**src/rtl/ram_fifo_ctrl_if.sv**
```systemverilog
// ---------------------------------------------------------------------------
// ram_fifo_ctrl_if
// Producer/consumer side of the RAM-backed FIFO controller.
//   push_valid / push_data / push_ready : enqueue handshake
//   pop_req / pop_ready                 : dequeue request handshake
//   pop_data / pop_data_valid           : registered read data + 1-cycle pulse
//   count / full / empty                : occupancy status
//   ovf_err / udf_err                   : sticky error flags (RAM_FIFO_ERR_EN)
// Modports: master = producer/consumer side, slave = controller side.
// Optional feature macro: RAM_FIFO_ERR_EN.
// ---------------------------------------------------------------------------
interface ram_fifo_ctrl_if #(
    parameter int ADDR_W = 4,
    parameter int DATA_W = 4
);
    logic              push_valid;
    logic [DATA_W-1:0] push_data;
    logic              push_ready;
    logic              pop_req;
    logic              pop_ready;
    logic [DATA_W-1:0] pop_data;
    logic              pop_data_valid;
    logic [ADDR_W:0]   count;
    logic              full;
    logic              empty;
`ifdef RAM_FIFO_ERR_EN
    logic              ovf_err;
    logic              udf_err;
`endif

    modport master (
        output push_valid, push_data, pop_req,
        input  push_ready, pop_ready, pop_data, pop_data_valid,
        input  count, full, empty
`ifdef RAM_FIFO_ERR_EN
        , input ovf_err, udf_err
`endif
    );

    modport slave (
        input  push_valid, push_data, pop_req,
        output push_ready, pop_ready, pop_data, pop_data_valid,
        output count, full, empty
`ifdef RAM_FIFO_ERR_EN
        , output ovf_err, udf_err
`endif
    );
endinterface

```
**src/rtl/ram_fifo_ctrl.sv**
```systemverilog
// ---------------------------------------------------------------------------
// ram_fifo_ctrl
// FIFO controller in front of a 2**ADDR_W x DATA_W level-sensitive RAM.
// Turns push/pop handshakes into one-cycle registered RAM wr/rd strobes,
// tracks read/write pointers and occupancy, and returns read data on a
// registered output with a one-cycle valid pulse. One operation per two
// cycles at most; a pending pop beats a push when the FIFO is non-empty.
// Ports:
//   clk, rst_n        : clock (rising edge), asynchronous active-low reset
//   bus (slave)       : push/pop handshakes, pop data, count/full/empty
//   ram_address       : RAM address (registered)
//   ram_data_in       : RAM write data (registered)
//   ram_wr, ram_rd    : RAM strobes (registered, never high together)
//   ram_data_out      : RAM read data
// Optional feature macro: RAM_FIFO_ERR_EN (sticky ovf_err / udf_err on bus).
// ---------------------------------------------------------------------------
module ram_fifo_ctrl #(
    parameter int ADDR_W = 4,
    parameter int DATA_W = 4
) (
    input  logic              clk,
    input  logic              rst_n,
    ram_fifo_ctrl_if.slave    bus,
    output logic [ADDR_W-1:0] ram_address,
    output logic [DATA_W-1:0] ram_data_in,
    output logic              ram_wr,
    output logic              ram_rd,
    input  logic [DATA_W-1:0] ram_data_out
);
    localparam logic [1:0] ST_IDLE  = 2'd0;
    localparam logic [1:0] ST_WRITE = 2'd1;
    localparam logic [1:0] ST_READ  = 2'd2;

    localparam logic [ADDR_W:0] DEPTH_CNT = {1'b1, {ADDR_W{1'b0}}};

    logic [1:0]        state_q, state_d;
    logic [ADDR_W-1:0] wptr_q, wptr_d;
    logic [ADDR_W-1:0] rptr_q, rptr_d;
    logic [ADDR_W:0]   count_q, count_d;
    logic [ADDR_W-1:0] ram_address_q, ram_address_d;
    logic [DATA_W-1:0] ram_data_in_q, ram_data_in_d;
    logic              ram_wr_q, ram_wr_d;
    logic              ram_rd_q, ram_rd_d;
    logic [DATA_W-1:0] pop_data_q, pop_data_d;
    logic              pop_data_valid_q, pop_data_valid_d;

    logic full, empty, idle, push_ready, pop_ready, do_push, do_pop;

    // Status comes from the occupancy counter only, so a full FIFO with
    // equal pointers is never mistaken for an empty one.
    assign full  = (count_q == DEPTH_CNT);
    assign empty = (count_q == '0);
    assign idle  = (state_q == ST_IDLE);

    // A pending pop on a non-empty FIFO blocks the push for this cycle.
    assign push_ready = idle & ~full & ~(bus.pop_req & ~empty);
    assign pop_ready  = idle & ~empty;
    assign do_pop     = pop_ready & bus.pop_req;
    assign do_push    = push_ready & bus.push_valid;

    always_comb begin
        state_d          = state_q;
        wptr_d           = wptr_q;
        rptr_d           = rptr_q;
        count_d          = count_q;
        ram_address_d    = ram_address_q;
        ram_data_in_d    = ram_data_in_q;
        ram_wr_d         = 1'b0;
        ram_rd_d         = 1'b0;
        pop_data_d       = pop_data_q;
        pop_data_valid_d = 1'b0;
        case (state_q)
            ST_IDLE: begin
                if (do_pop) begin
                    ram_address_d = rptr_q;
                    ram_rd_d      = 1'b1;
                    state_d       = ST_READ;
                end else if (do_push) begin
                    ram_address_d = wptr_q;
                    ram_data_in_d = bus.push_data;
                    ram_wr_d      = 1'b1;
                    state_d       = ST_WRITE;
                end
            end
            ST_WRITE: begin
                // RAM has seen a full cycle of stable wr/address/data.
                wptr_d  = wptr_q + 1'b1;
                count_d = count_q + 1'b1;
                state_d = ST_IDLE;
            end
            ST_READ: begin
                pop_data_d       = ram_data_out;
                pop_data_valid_d = 1'b1;
                rptr_d           = rptr_q + 1'b1;
                count_d          = count_q - 1'b1;
                state_d          = ST_IDLE;
            end
            default: state_d = ST_IDLE;
        endcase
    end

    always_ff @(posedge clk or negedge rst_n) begin
        if (!rst_n) begin
            state_q          <= ST_IDLE;
            wptr_q           <= '0;
            rptr_q           <= '0;
            count_q          <= '0;
            ram_address_q    <= '0;
            ram_data_in_q    <= '0;
            ram_wr_q         <= 1'b0;
            ram_rd_q         <= 1'b0;
            pop_data_q       <= '0;
            pop_data_valid_q <= 1'b0;
        end else begin
            state_q          <= state_d;
            wptr_q           <= wptr_d;
            rptr_q           <= rptr_d;
            count_q          <= count_d;
            ram_address_q    <= ram_address_d;
            ram_data_in_q    <= ram_data_in_d;
            ram_wr_q         <= ram_wr_d;
            ram_rd_q         <= ram_rd_d;
            pop_data_q       <= pop_data_d;
            pop_data_valid_q <= pop_data_valid_d;
        end
    end

`ifdef RAM_FIFO_ERR_EN
    logic ovf_err_q, udf_err_q;

    // Sticky until reset.
    always_ff @(posedge clk or negedge rst_n) begin
        if (!rst_n) begin
            ovf_err_q <= 1'b0;
            udf_err_q <= 1'b0;
        end else begin
            if (bus.push_valid && full)
                ovf_err_q <= 1'b1;
            if (bus.pop_req && empty && idle)
                udf_err_q <= 1'b1;
        end
    end

    assign bus.ovf_err = ovf_err_q;
    assign bus.udf_err = udf_err_q;
`endif

    assign bus.push_ready     = push_ready;
    assign bus.pop_ready      = pop_ready;
    assign bus.pop_data       = pop_data_q;
    assign bus.pop_data_valid = pop_data_valid_q;
    assign bus.count          = count_q;
    assign bus.full           = full;
    assign bus.empty          = empty;
    assign ram_address        = ram_address_q;
    assign ram_data_in        = ram_data_in_q;
    assign ram_wr             = ram_wr_q;
    assign ram_rd             = ram_rd_q;
endmodule

```
**src/flat_wrapper.sv**
```systemverilog
// flat-port wrapper written by rule: the top's interface ports become plain ports
module ram_fifo_ctrl_flat 
#(
    parameter int ADDR_W = 4,
    parameter int DATA_W = 4
)
  (clk, rst_n, ram_address, ram_data_in, ram_wr, ram_rd, ram_data_out, bus_push_valid, bus_push_data, bus_pop_req, bus_push_ready, bus_pop_ready, bus_pop_data, bus_pop_data_valid, bus_count, bus_full, bus_empty);
  ram_fifo_ctrl_if #(.ADDR_W(ADDR_W), .DATA_W(DATA_W)) bus_i ();
  input  logic clk;
  input  logic rst_n;
  output logic [ADDR_W-1:0] ram_address;
  output logic [DATA_W-1:0] ram_data_in;
  output logic ram_wr;
  output logic ram_rd;
  input  logic [DATA_W-1:0] ram_data_out;
  input wire logic [$bits(bus_i.push_valid)-1:0] bus_push_valid;
  input wire logic [$bits(bus_i.push_data)-1:0] bus_push_data;
  input wire logic [$bits(bus_i.pop_req)-1:0] bus_pop_req;
  output wire logic [$bits(bus_i.push_ready)-1:0] bus_push_ready;
  output wire logic [$bits(bus_i.pop_ready)-1:0] bus_pop_ready;
  output wire logic [$bits(bus_i.pop_data)-1:0] bus_pop_data;
  output wire logic [$bits(bus_i.pop_data_valid)-1:0] bus_pop_data_valid;
  output wire logic [$bits(bus_i.count)-1:0] bus_count;
  output wire logic [$bits(bus_i.full)-1:0] bus_full;
  output wire logic [$bits(bus_i.empty)-1:0] bus_empty;
  assign bus_i.push_valid = bus_push_valid;
  assign bus_i.push_data = bus_push_data;
  assign bus_i.pop_req = bus_pop_req;
  assign bus_push_ready = bus_i.push_ready;
  assign bus_pop_ready = bus_i.pop_ready;
  assign bus_pop_data = bus_i.pop_data;
  assign bus_pop_data_valid = bus_i.pop_data_valid;
  assign bus_count = bus_i.count;
  assign bus_full = bus_i.full;
  assign bus_empty = bus_i.empty;
  ram_fifo_ctrl #(.ADDR_W(ADDR_W), .DATA_W(DATA_W)) u_core (.clk(clk), .rst_n(rst_n), .bus(bus_i), .ram_address(ram_address), .ram_data_in(ram_data_in), .ram_wr(ram_wr), .ram_rd(ram_rd), .ram_data_out(ram_data_out));
endmodule
```
**config.mk**
```make
export PLATFORM = asap7
export DESIGN_NAME = ram_fifo_ctrl_flat
export DESIGN_NICKNAME = d
export VERILOG_FILES = /design/src/rtl/ram_fifo_ctrl_if.sv /design/src/rtl/ram_fifo_ctrl.sv /design/src/flat_wrapper.sv
export SDC_FILE = /design/constraint.sdc
export NUM_CORES = 1
export LEC_CHECK = 0
export BUFFER_PORTS_ARGS = -buffer_cell BUFx2_ASAP7_75t_R
export CORE_ASPECT_RATIO = 1.4
export CORE_UTILIZATION = 54
export CORNER = TC
export CTS_CLUSTER_SIZE = 14
export DETAILED_ROUTE_END_ITERATION = 8
export GPL_TIMING_DRIVEN = 1
export HOLD_SLACK_MARGIN = 2.0
export MAX_ROUTING_LAYER = M5
export PLACE_DENSITY = 0.8
export SETUP_SLACK_MARGIN = 2.0
export SLEW_MARGIN = 30
export SYNTH_ARGS = -nofsm -noshare
export SYNTH_HDL_FRONTEND = slang
export SYNTH_SLANG_ARGS = --single-unit
export TNS_END_PERCENT = 1
```
**constraint.sdc**
```tcl
# times in ps, capacitances in fF
create_clock -name clk -period 370 [get_ports clk]
set_clock_uncertainty 20 [all_clocks]
set_input_delay 74 -clock clk [delete_from_list [all_inputs] [get_ports clk]]
set_output_delay 74 -clock clk [all_outputs]
set_load 5 [all_outputs]
```
==> impl_metrics.env, run 1 <==
export IMPL_status="finished clean"
export IMPL_fmaxAchievable_mhz=2780
export IMPL_ant_nets=0
export IMPL_hold_violations=0
export IMPL_cp_data_required_time_ps=276
export IMPL_first_global_vias=1443
export IMPL_design_area_um2=28.2
export IMPL_cp_data_arrival_time_ps=265
export IMPL_dp_hpwl_um=317
export IMPL_yosysTopAreaCellShare_pct=52.6
export IMPL_grt_overflow=0
export IMPL_power_density_nw_per_um2=18600
export IMPL_dpl_cell_area_um2=27.0
export IMPL_clkTransAtPathRegs_ps=26
export IMPL_end_kind="output port"
export IMPL_start_util_pct=56.1
export IMPL_yosysMostFrequentCell="DFFASRHQNx1"
export IMPL_p_int_w=0.000306
export IMPL_via_count=1534
export IMPL_io_buffers=35
export IMPL_worstPathCellList="AND4x2 -> OR2x2 -> AND4x1 -> BUFx2"
export IMPL_routed_via_density=5.62
export IMPL_wl_m2_um=141
export IMPL_utilization_pct=73.1
export IMPL_grt_use_total_pct=9.89
export IMPL_layout_min_cycle_time_ps=359
export IMPL_critical_path_max_stage_delay_ps=76
export IMPL_tightest_slew_ps=137
export IMPL_diodes=0
export IMPL_clk_latency_ps=49
export IMPL_fp_dieW_um=7.35
export IMPL_crit_slowest_cell="DFFASRHQNx1"
export IMPL_grt_max_degree=31
export IMPL_rsz0062_at_grt="false"
export IMPL_worst_slew_margin_rel_pct=57.3
export IMPL_min_path_type="input pin to async pin"
export IMPL_ctsHtreeMaxLevel=2
export IMPL_multi_input_area_um2=8.62
export IMPL_cts_tree="done"
export IMPL_grt_pass1_wl_um=660
export IMPL_num_nets_final=232
export IMPL_synth_cell_types=26
export IMPL_ys_top_cells_by_count="DFFASRHQNx1, INVx1, AND3x1"
export IMPL_wl_m3_um=214
export IMPL_path_delay_family="simple AND/OR/NAND/NOR gates"
export IMPL_synth_seq_cells=30
export IMPL_coreArea_um2=38.6
export IMPL_ys_seq_area_share_pct=52.6
export IMPL_seq_power_share_pct=36.6
export IMPL_route_detailed_drc=0
export IMPL_die_area_um2=69.7
export IMPL_vdd_drop_max_uv=6650
export IMPL_cp_start_kind="flip-flop"
export IMPL_setup_viol=0
export IMPL_cts_num_sinks=30
export IMPL_wl_per_cell_um=1.51
export IMPL_yosysTopAreaCell="DFFASRHQNx1"
export IMPL_boundaryPins=36
export IMPL_fin_crit_sh_pct=97.1
export IMPL_power_frac_comb_pct=54.1
export IMPL_layout_cells_non_filler=273
export IMPL_seqCellArea_um2=11.4
export IMPL_final_setup_tns_ps=0
export IMPL_synthCells=140
export IMPL_fp_row_count=27
export IMPL_fillers=206
export IMPL_ys_warn_count=1
export IMPL_synth_async_reset_ratio_pct=100
export IMPL_critical_path_class="flip-flop to output port"
export IMPL_postSynthAreaPerCell_um2=0.155
export IMPL_power_switching_share_pct=41.6
export IMPL_clkPwrFrac_pct=9.2
export IMPL_drt_initial_drc_count=35
export IMPL_yosys_most_used_dff="DFFASRHQNx1"
export IMPL_place_inst=258
export IMPL_switching_power_w=0.000218
export IMPL_cp_num_buf_inv=1
export IMPL_drt_wl_total_um=412
export IMPL_clockRootBuffer="BUFx2"
export IMPL_post_cts_resized=0
export IMPL_slew_viol_final=0
export IMPL_synth_area_um2=21.6
export IMPL_path_max_fanout=5
export IMPL_die_height_um=9.49
export IMPL_netlist_top_cells_area="DFFASRHQNx1, INVx1, XOR2x2, AND3x1, AND4x1"
export IMPL_drt_pass1_iterations=3
export IMPL_wl_m4_um=43
export IMPL_cap_violations=0
export IMPL_clock_path_buffers=2
export IMPL_place_congestion=0.622
export IMPL_p_leak_nw=17.3
export IMPL_drive_gt1_share_pct=37.9
export IMPL_numCtsBuffers=5
export IMPL_area_growth_pct=30.4
## kinds of logic (layout without fill, tap and decap cells)
| kind of cell | after synthesis | after routing | synth area share (%) |
|---|---|---|---|
| xor+xnor | 12 | 12 | 8.89 |
| other cells | 1 | 30 | 0.202 |
| simple gates | 44 | 44 | 19.9 |
| buf+inv | 32 | 82 | 7.41 |
| fa+ha+maj | 1 | 1 | 0.943 |
| flops | 30 | 30 | 52.6 |
| compound gates | 20 | 20 | 10.1 |
## state kept, by name, indices dropped and copies added, names as in the netlist
name and cells:
u_core.wptr_q 4, u_core.bus.count 5, u_core.ram_address 4, u_core.bus.pop_data 4
u_core.ram_wr 1, u_core.state_q 2, u_core.bus.pop_data_valid 1, u_core.ram_data_in 4
u_core.rptr_q 4, u_core.ram_rd 1
## routing by layer
| metal | part of all wire (%) | global-route usage, % | vias to the layer above |
|---|---|---|---|
| M7 | 0 | - | - |
| M4 | 10 | 2.92 | 16 |
| M1 | - | - | 586 |
| M5 | 2.9 | 3.14 | 0 |
| M6 | 0 | - | 0 |
| M3 | 52 | 15.6 | 86 |
| M2 | 34 | 15.6 | 846 |
## power groups by stage
stage	Sequential (W)	Combinational [W]	Clock, W
after floorplan	0.000190	0.000206	0
after global placement	0.000198	0.000256	0
after detailed placement	0.000199	0.000259	0
after CTS	0.000196	0.000260	0.0000493
after global routing	0.000195	0.000294	0.0000525
final	0.000192	0.000283	0.0000484
## layout make-up
class / count / share of cell area (%)
tap: 54 / 5.58
timing repair buffer: 46 / 12.5
sequential: 30 / 40.3
tie: 30 / 4.65
multi-input combinational: 77 / 30.5
clock buffer: 7 / 1.81
inverter: 29 / 4.65
## cell usage in the layout (no fill, tap or decap)
cell type,instances
AND5x2,1
DFFASRHQNx1,30
XOR2x2,7
OR2x2,7
BUFx2,42
BUFx3,11
INVx2,3
AND3x1,10
OR3x1,6
OA21x2,1
AO33x2,4
TIEHIx1,30
INVx1,26
NOR2x1,1
FAx1,1
AND4x2,1
AO22x1,1
OR4x1,1
OAI21x1,4
NAND2x1,7
AND4x1,8
XNOR2x2,5
AND5x1,1
NAND2x2,1
AO21x1,9
AOI21x1,1
## worst paths after layout
path | startpoint | end | slack (ps) | cells after the start
worst max-delay path | u_core.bus.count[2] | bus_push_ready | 11 | 4
worst min-delay path | rst_n | u_core.ram_data_in[1] | 22 | 1
worst max register to register | u_core.state_q[1] | u_core.bus.count[2] | 23 | 8
worst min register to register | u_core.bus.pop_data[1] | u_core.bus.pop_data[1] | 50 | 2
max in group asynchronous | rst_n | u_core.rptr_q[1] | 274 | 1
min in group clk | bus_push_data[3] | u_core.ram_data_in[3] | 22 | 2
## through the flow
stage          power, W  worst slack [ps]  hold WS [ps]
2_1_floorplan  0.000397              67.1          32.8
3_3_place_gp   0.000453              45.9          50.0
3_5_place_dp   0.000458              33.7          50.6
4_1_cts        0.000505              3.18          20.8
5_1_grt        0.000541              1.80          18.6
6_report       0.000524              10.9          21.5
## repair_timing
item,4_1_cts,5_1_grt
hold buffers,0,0
setup buffers,0,8
setup endpoints to repair,0,1
No activity file was read; power rests on OpenSTA's default activity.
==> inputs of run 2 (changes only) <==
--- a/config.mk
+++ b/config.mk
@@ -14,7 +14,7 @@
 export GPL_TIMING_DRIVEN = 1
 export HOLD_SLACK_MARGIN = 2.0
 export MAX_ROUTING_LAYER = M5
-export PLACE_DENSITY = 0.8
+export PLACE_DENSITY = 0.91
 export SETUP_SLACK_MARGIN = 2.0
 export SLEW_MARGIN = 30
 export SYNTH_ARGS = -nofsm -noshare
==> run 2 against run 1 <==
  * Non-clock buffer count fell by 1
  * Total power increased by 0.28%
  * Clock power is 6.8% higher
  * Via count down 2.0%
  * Count of clock-buffer cells in the layout shrank 1
  * Largest cell class unchanged
  * Global-route usage is essentially flat
  * Sequential share of layout area up 0.083 points
  * Routed wire length did not move
  * Flip-flop and latch count unchanged
==> impl_metrics.env, run 2 (synthesized netlist as in run 1, its figures left out) <==
export IMPL_critical_path_class="flip-flop to output port"
export IMPL_min_path_type="input pin to flip-flop"
export IMPL_vdd_drop_max_uv=7020
export IMPL_rsz0062_at_grt="false"
export IMPL_drt_pass1_iterations=2
export IMPL_place_congestion=0.590
export IMPL_final_setup_tns_ps=0
export IMPL_holdWs_ps=23.2
export IMPL_die_height_um=9.49
export IMPL_critical_path_max_stage_delay_ps=77
export IMPL_dp_hpwl_um=313
export IMPL_first_global_vias=1443
export IMPL_grt_max_degree=31
export IMPL_fp_dieW_um=7.35
export IMPL_area_growth_pct=30.1
export IMPL_slew_viol_final=0
export IMPL_ctsHtreeMaxLevel=2
export IMPL_route_detailed_drc=0
export IMPL_setup_viol=0
export IMPL_clkTransAtPathRegs_ps=27
export IMPL_clockRootBuffer="BUFx2"
export IMPL_end_kind="output port"
export IMPL_largest_register_ffs=5
export IMPL_cp_data_required_time_ps=276
export IMPL_mostFrequentLayoutCells="BUFx2, DFFASRHQNx1, TIEHIx1, INVx1"
export IMPL_power_density_nw_per_um2=18700
export IMPL_diodes=0
export IMPL_via_count=1503
export IMPL_fin_crit_sh_pct=97.7
export IMPL_path_delay_family="simple AND/OR/NAND/NOR gates"
export IMPL_cts_hold_buf=0
export IMPL_wl_m4_um=46
export IMPL_wl_m2_um=137
export IMPL_cts_num_sinks=30
export IMPL_fp_row_count=27
export IMPL_wl_per_cell_um=1.52
export IMPL_fillers=207
export IMPL_worst_slew_margin_rel_pct=59.2
export IMPL_fmaxAchievable_mhz=2770
export IMPL_ant_nets=0
export IMPL_wl_m3_um=213
export IMPL_die_area_um2=69.7
export IMPL_drt_initial_drc_count=21
export IMPL_pre_cts_slack_ps=53.3
export IMPL_boundaryPins=36
export IMPL_io_buffers=35
export IMPL_layout_min_cycle_time_ps=362
export IMPL_numCtsBuffers=5
export IMPL_drt_wl_total_um=412
export IMPL_worstPathCellList="AND4x2 -> OR2x2 -> AND4x1 -> BUFx2"
export IMPL_cp_num_buf_inv=1
export IMPL_grt_overflow=0
export IMPL_grt_pass1_wl_um=656
export IMPL_p_leak_nw=17.3
export IMPL_drive_gt1_share_pct=37.3
export IMPL_cp_start_kind="flip-flop"
export IMPL_setup_ws_ps=8.44
export IMPL_cp_data_arrival_time_ps=268
export IMPL_hold_violations=0
export IMPL_status="finished clean"
export IMPL_coreArea_um2=38.6
export IMPL_crit_slowest_cell="DFFASRHQNx1"
export IMPL_routed_via_density=5.55
export IMPL_clock_path_buffers=2
export IMPL_final_common_cell="BUFx2"
export IMPL_path_max_fanout=5
export IMPL_grt_use_total_pct=9.87
export IMPL_start_util_pct=56.1
export IMPL_clk_latency_ps=48
export IMPL_cts_tree="done"
export IMPL_cap_violations=0
export IMPL_tightest_slew_ps=131
export IMPL_num_nets_final=231
## run 2: timing repair
| action | in CTS | in global routing |
|---|---|---|
| gates resized for setup | 0 | 0 |
| setup buffers | 0 | 8 |
| endpoints found under the setup margin | 0 | 1 |
## run 2: path summary, 6_finish.rpt
check | from | to | slack (ps) | cells past startpoint
setup reg to reg | u_core.state_q[0] | u_core.bus.count[2] | 49 | 7
hold / removal | bus_push_data[2] | u_core.ram_data_in[2] | 23 | 2
hold reg to reg | u_core.bus.pop_data[3] | u_core.bus.pop_data[3] | 50 | 2
max in group asynchronous | rst_n | u_core.ram_data_in[0] | 274 | 1
setup / recovery | u_core.bus.count[0] | bus_push_ready | 8 | 4
min in group asynchronous | rst_n | u_core.bus.pop_data[3] | 23 | 1
## run 2: per-layer routing
metal,share of wire (%),GRT usage (%),up-vias
M7,0,-,-
M6,0,-,0
M5,3.6,2.84,0
M4,11,2.98,13
M3,52,15.7,94
M2,33,15.6,813
M1,-,-,583
## run 2: final cells by class
class	count	area [um^2]	share of cell area (%)
Tie cell	30	1.31	4.66
Sequential cell	30	11.4	40.4
Timing Repair Buffer	45	3.43	12.2
Multi-Input combinational cell	77	8.62	30.6
Clock buffer	6	0.539	1.92
Inverter	29	1.31	4.66
Tap cell	54	1.57	5.59
## run 2: through the flow
step                area (um^2)  power, W  utilization, %  instances
floorplan                  22.9  0.000397               -        169
detailed placement         26.9  0.000457            69.8        257
global route               28.2  0.000542            73.0        271
global placement           26.9  0.000452            69.8        257
CTS                        27.5  0.000507            71.2        263
finish                     28.2  0.000525            73.0        271
## run 2: where the power goes
| part | switching, W | internal, W |
|---|---|---|
| registers | 0.0000349 | 0.000157 |
| clock network | 0.0000289 | 0.0000228 |
| logic | 0.000153 | 0.000129 |
## run 2: worst register-to-register path: cells and delay by family, from the launching register on
family	cells	stage delay (ps)
flops	1	85
simple gates	2	65
buf+inv	2	45
fa+ha+maj	1	38
xor+xnor	1	29
compound gates	1	23
==> inputs of run 3 (changes only) <==
--- a/config.mk
+++ b/config.mk
@@ -7,14 +7,14 @@
 export LEC_CHECK = 0
 export BUFFER_PORTS_ARGS = -buffer_cell BUFx2_ASAP7_75t_R
 export CORE_ASPECT_RATIO = 1.4
-export CORE_UTILIZATION = 54
+export CORE_UTILIZATION = 59
 export CORNER = TC
 export CTS_CLUSTER_SIZE = 14
 export DETAILED_ROUTE_END_ITERATION = 8
-export GPL_TIMING_DRIVEN = 1
+export GPL_TIMING_DRIVEN = 0
 export HOLD_SLACK_MARGIN = 2.0
 export MAX_ROUTING_LAYER = M5
-export PLACE_DENSITY = 0.91
+export PLACE_DENSITY = 0.95
 export SETUP_SLACK_MARGIN = 2.0
 export SLEW_MARGIN = 30
 export SYNTH_ARGS = -nofsm -noshare
==> constraint.sdc (replaced) <==
# times in ps, capacitances in fF
create_clock -name clk -period 460 [get_ports clk]
set_clock_uncertainty 20 [all_clocks]
set_input_delay 92 -clock clk [delete_from_list [all_inputs] [get_ports clk]]
set_output_delay 92 -clock clk [all_outputs]
set_load 5 [all_outputs]
==> run 3 against run 2 <==
  * Global-route usage increased by 0.59 points
  * Via count down 0.53%
  * Combinational power is 26% lower
  * Largest power group unchanged
==> impl_metrics.env, run 3 (synthesized netlist as in run 1, its figures left out) <==
export IMPL_largest_register_ffs=5
export IMPL_grt_use_total_pct=10.5
export IMPL_clock_path_buffers=2
export IMPL_fp_dieW_um=7.12
export IMPL_start_util_pct=60.7
export IMPL_place_inst=256
export IMPL_grt_max_degree=31
export IMPL_seqCellArea_um2=11.4
export IMPL_drive_gt1_share_pct=35.8
export IMPL_path_delay_family="simple AND/OR/NAND/NOR gates"
export IMPL_p_leak_nw=17.1
export IMPL_ctsHtreeMaxLevel=2
export IMPL_ant_nets=0
export IMPL_hold_violations=0
export IMPL_area_growth_pct=28.8
export IMPL_rsz0062_at_grt="false"
export IMPL_vdd_drop_max_uv=4870
export IMPL_worstPathCellList="AND4x2 -> OR2x2 -> AND4x1 -> BUFx2"
export IMPL_dpl_cell_area_um2=27.0
export IMPL_slew_viol_final=0
export IMPL_cts_num_sinks=30
export IMPL_design_area_um2=27.9
export IMPL_post_cts_setup_buffers=0
export IMPL_die_height_um=9.17
export IMPL_cts_hold_buf=0
export IMPL_die_area_um2=65.2
export IMPL_post_cts_resized=0
export IMPL_fp_row_count=26
export IMPL_wl_per_cell_um=1.52
export IMPL_coreArea_um2=35.6
export IMPL_boundaryPins=36
export IMPL_p_total_w=0.000422
export IMPL_wl_m4_um=36
export IMPL_status="finished clean"
export IMPL_via_count=1495
export IMPL_crit_slowest_cell="DFFASRHQNx1"
export IMPL_fmaxAchievable_mhz=2590
export IMPL_drt_initial_drc_count=33
export IMPL_routed_via_density=5.66
export IMPL_cp_data_arrival_time_ps=274
export IMPL_final_common_cell="BUFx2"
export IMPL_grt_pass1_wl_um=669
export IMPL_cp_data_required_time_ps=348
export IMPL_cp_num_buf_inv=1
export IMPL_setup_viol=0
export IMPL_tightest_slew_ps=127
export IMPL_drt_wl_total_um=402
export IMPL_utilization_pct=78.2
export IMPL_multi_input_area_um2=8.62
export IMPL_end_kind="output port"
export IMPL_layout_min_cycle_time_ps=386
export IMPL_first_global_vias=1435
export IMPL_clkTransAtPathRegs_ps=28
export IMPL_critical_path_class="flip-flop to output port"
export IMPL_path_max_fanout=6
export IMPL_diodes=0
export IMPL_final_setup_tns_ps=0
export IMPL_clockRootBuffer="BUFx2"
export IMPL_layout_cells_non_filler=264
export IMPL_route_detailed_drc=0
export IMPL_power_density_nw_per_um2=15200
export IMPL_clk_latency_ps=50
export IMPL_cap_violations=0
export IMPL_numCtsBuffers=5
export IMPL_num_nets_final=224
export IMPL_critical_path_max_stage_delay_ps=82
export IMPL_io_buffers=35
export IMPL_fillers=187
export IMPL_grt_overflow=0
export IMPL_wl_m3_um=212
export IMPL_dp_hpwl_um=308
export IMPL_worst_slew_margin_rel_pct=60.4
export IMPL_min_path_type="input pin to async pin"
export IMPL_cp_start_kind="flip-flop"
export IMPL_place_congestion=0.594
export IMPL_mostFrequentLayoutCells="BUFx2, DFFASRHQNx1, TIEHIx1, INVx1, AND3x1"
export IMPL_fin_crit_sh_pct=83.9
export IMPL_wl_m2_um=132
export IMPL_drt_pass1_iterations=3
export IMPL_cts_tree="done"
==> run 3: cell types whose count changed in the layout (fill, tap and decap cells not counted) <==
cell,previous run,this run
BUFx3,10,0
BUFx2,40,42
BUFx8,1,3
BUFx6f,0,1
==> run 3: area by class of cell <==
type	instances	share of cell area, %
clock buffers	8	3.19
plain buffers	3	1.05
flip-flops and latches	30	40.8
inverters	29	4.71
tie cells	30	4.71
repair buffers	35	9.16
well taps	52	5.44
multi-input cells	77	30.9
==> run 3: final timing paths <==
path,startpoint,endpoint,slack (ps),cells past startpoint
worst max-delay path,u_core.bus.count[2],bus_push_ready,74,4
worst min-delay path,rst_n,u_core.ram_wr,39,1
worst max register to register,u_core.state_q[1],u_core.bus.count[2],123,8
worst min register to register,u_core.bus.pop_data[2],u_core.bus.pop_data[2],50,2
max in group asynchronous,rst_n,u_core.bus.count[4],352,1
min in group clk,bus_push_data[0],u_core.ram_data_in[0],39,2
==> run 3: layer usage <==
layer  vias up  track usage, %  part of all wire (%)
M7           -               -                     0
M4          21            3.17                   9.0
M6           0               -                     0
M1         571               -                     -
M3          79            15.9                    53
M2         824            16.4                    33
M5           0            3.95                   5.2
==> run 3: power by group <==
part | total (W) | internal, W | leakage (nW) | switching [W]
sequential | 0.000156 | 0.000126 | 5.16 | 0.0000298
combinational | 0.000208 | 0.0000919 | 10.9 | 0.000117
clock | 0.0000579 | 0.0000327 | 1.06 | 0.0000253
==> run 3: metrics by stage <==
step / hold WS (ps) / worst slack [ps]
after global routing: 34.9 / 66.0
after CTS: 38.8 / 73.9
after global placement: 50.0 / 133
after floorplan: 50.8 / 152
final: 39.4 / 74.1
after detailed placement: 50.2 / 130
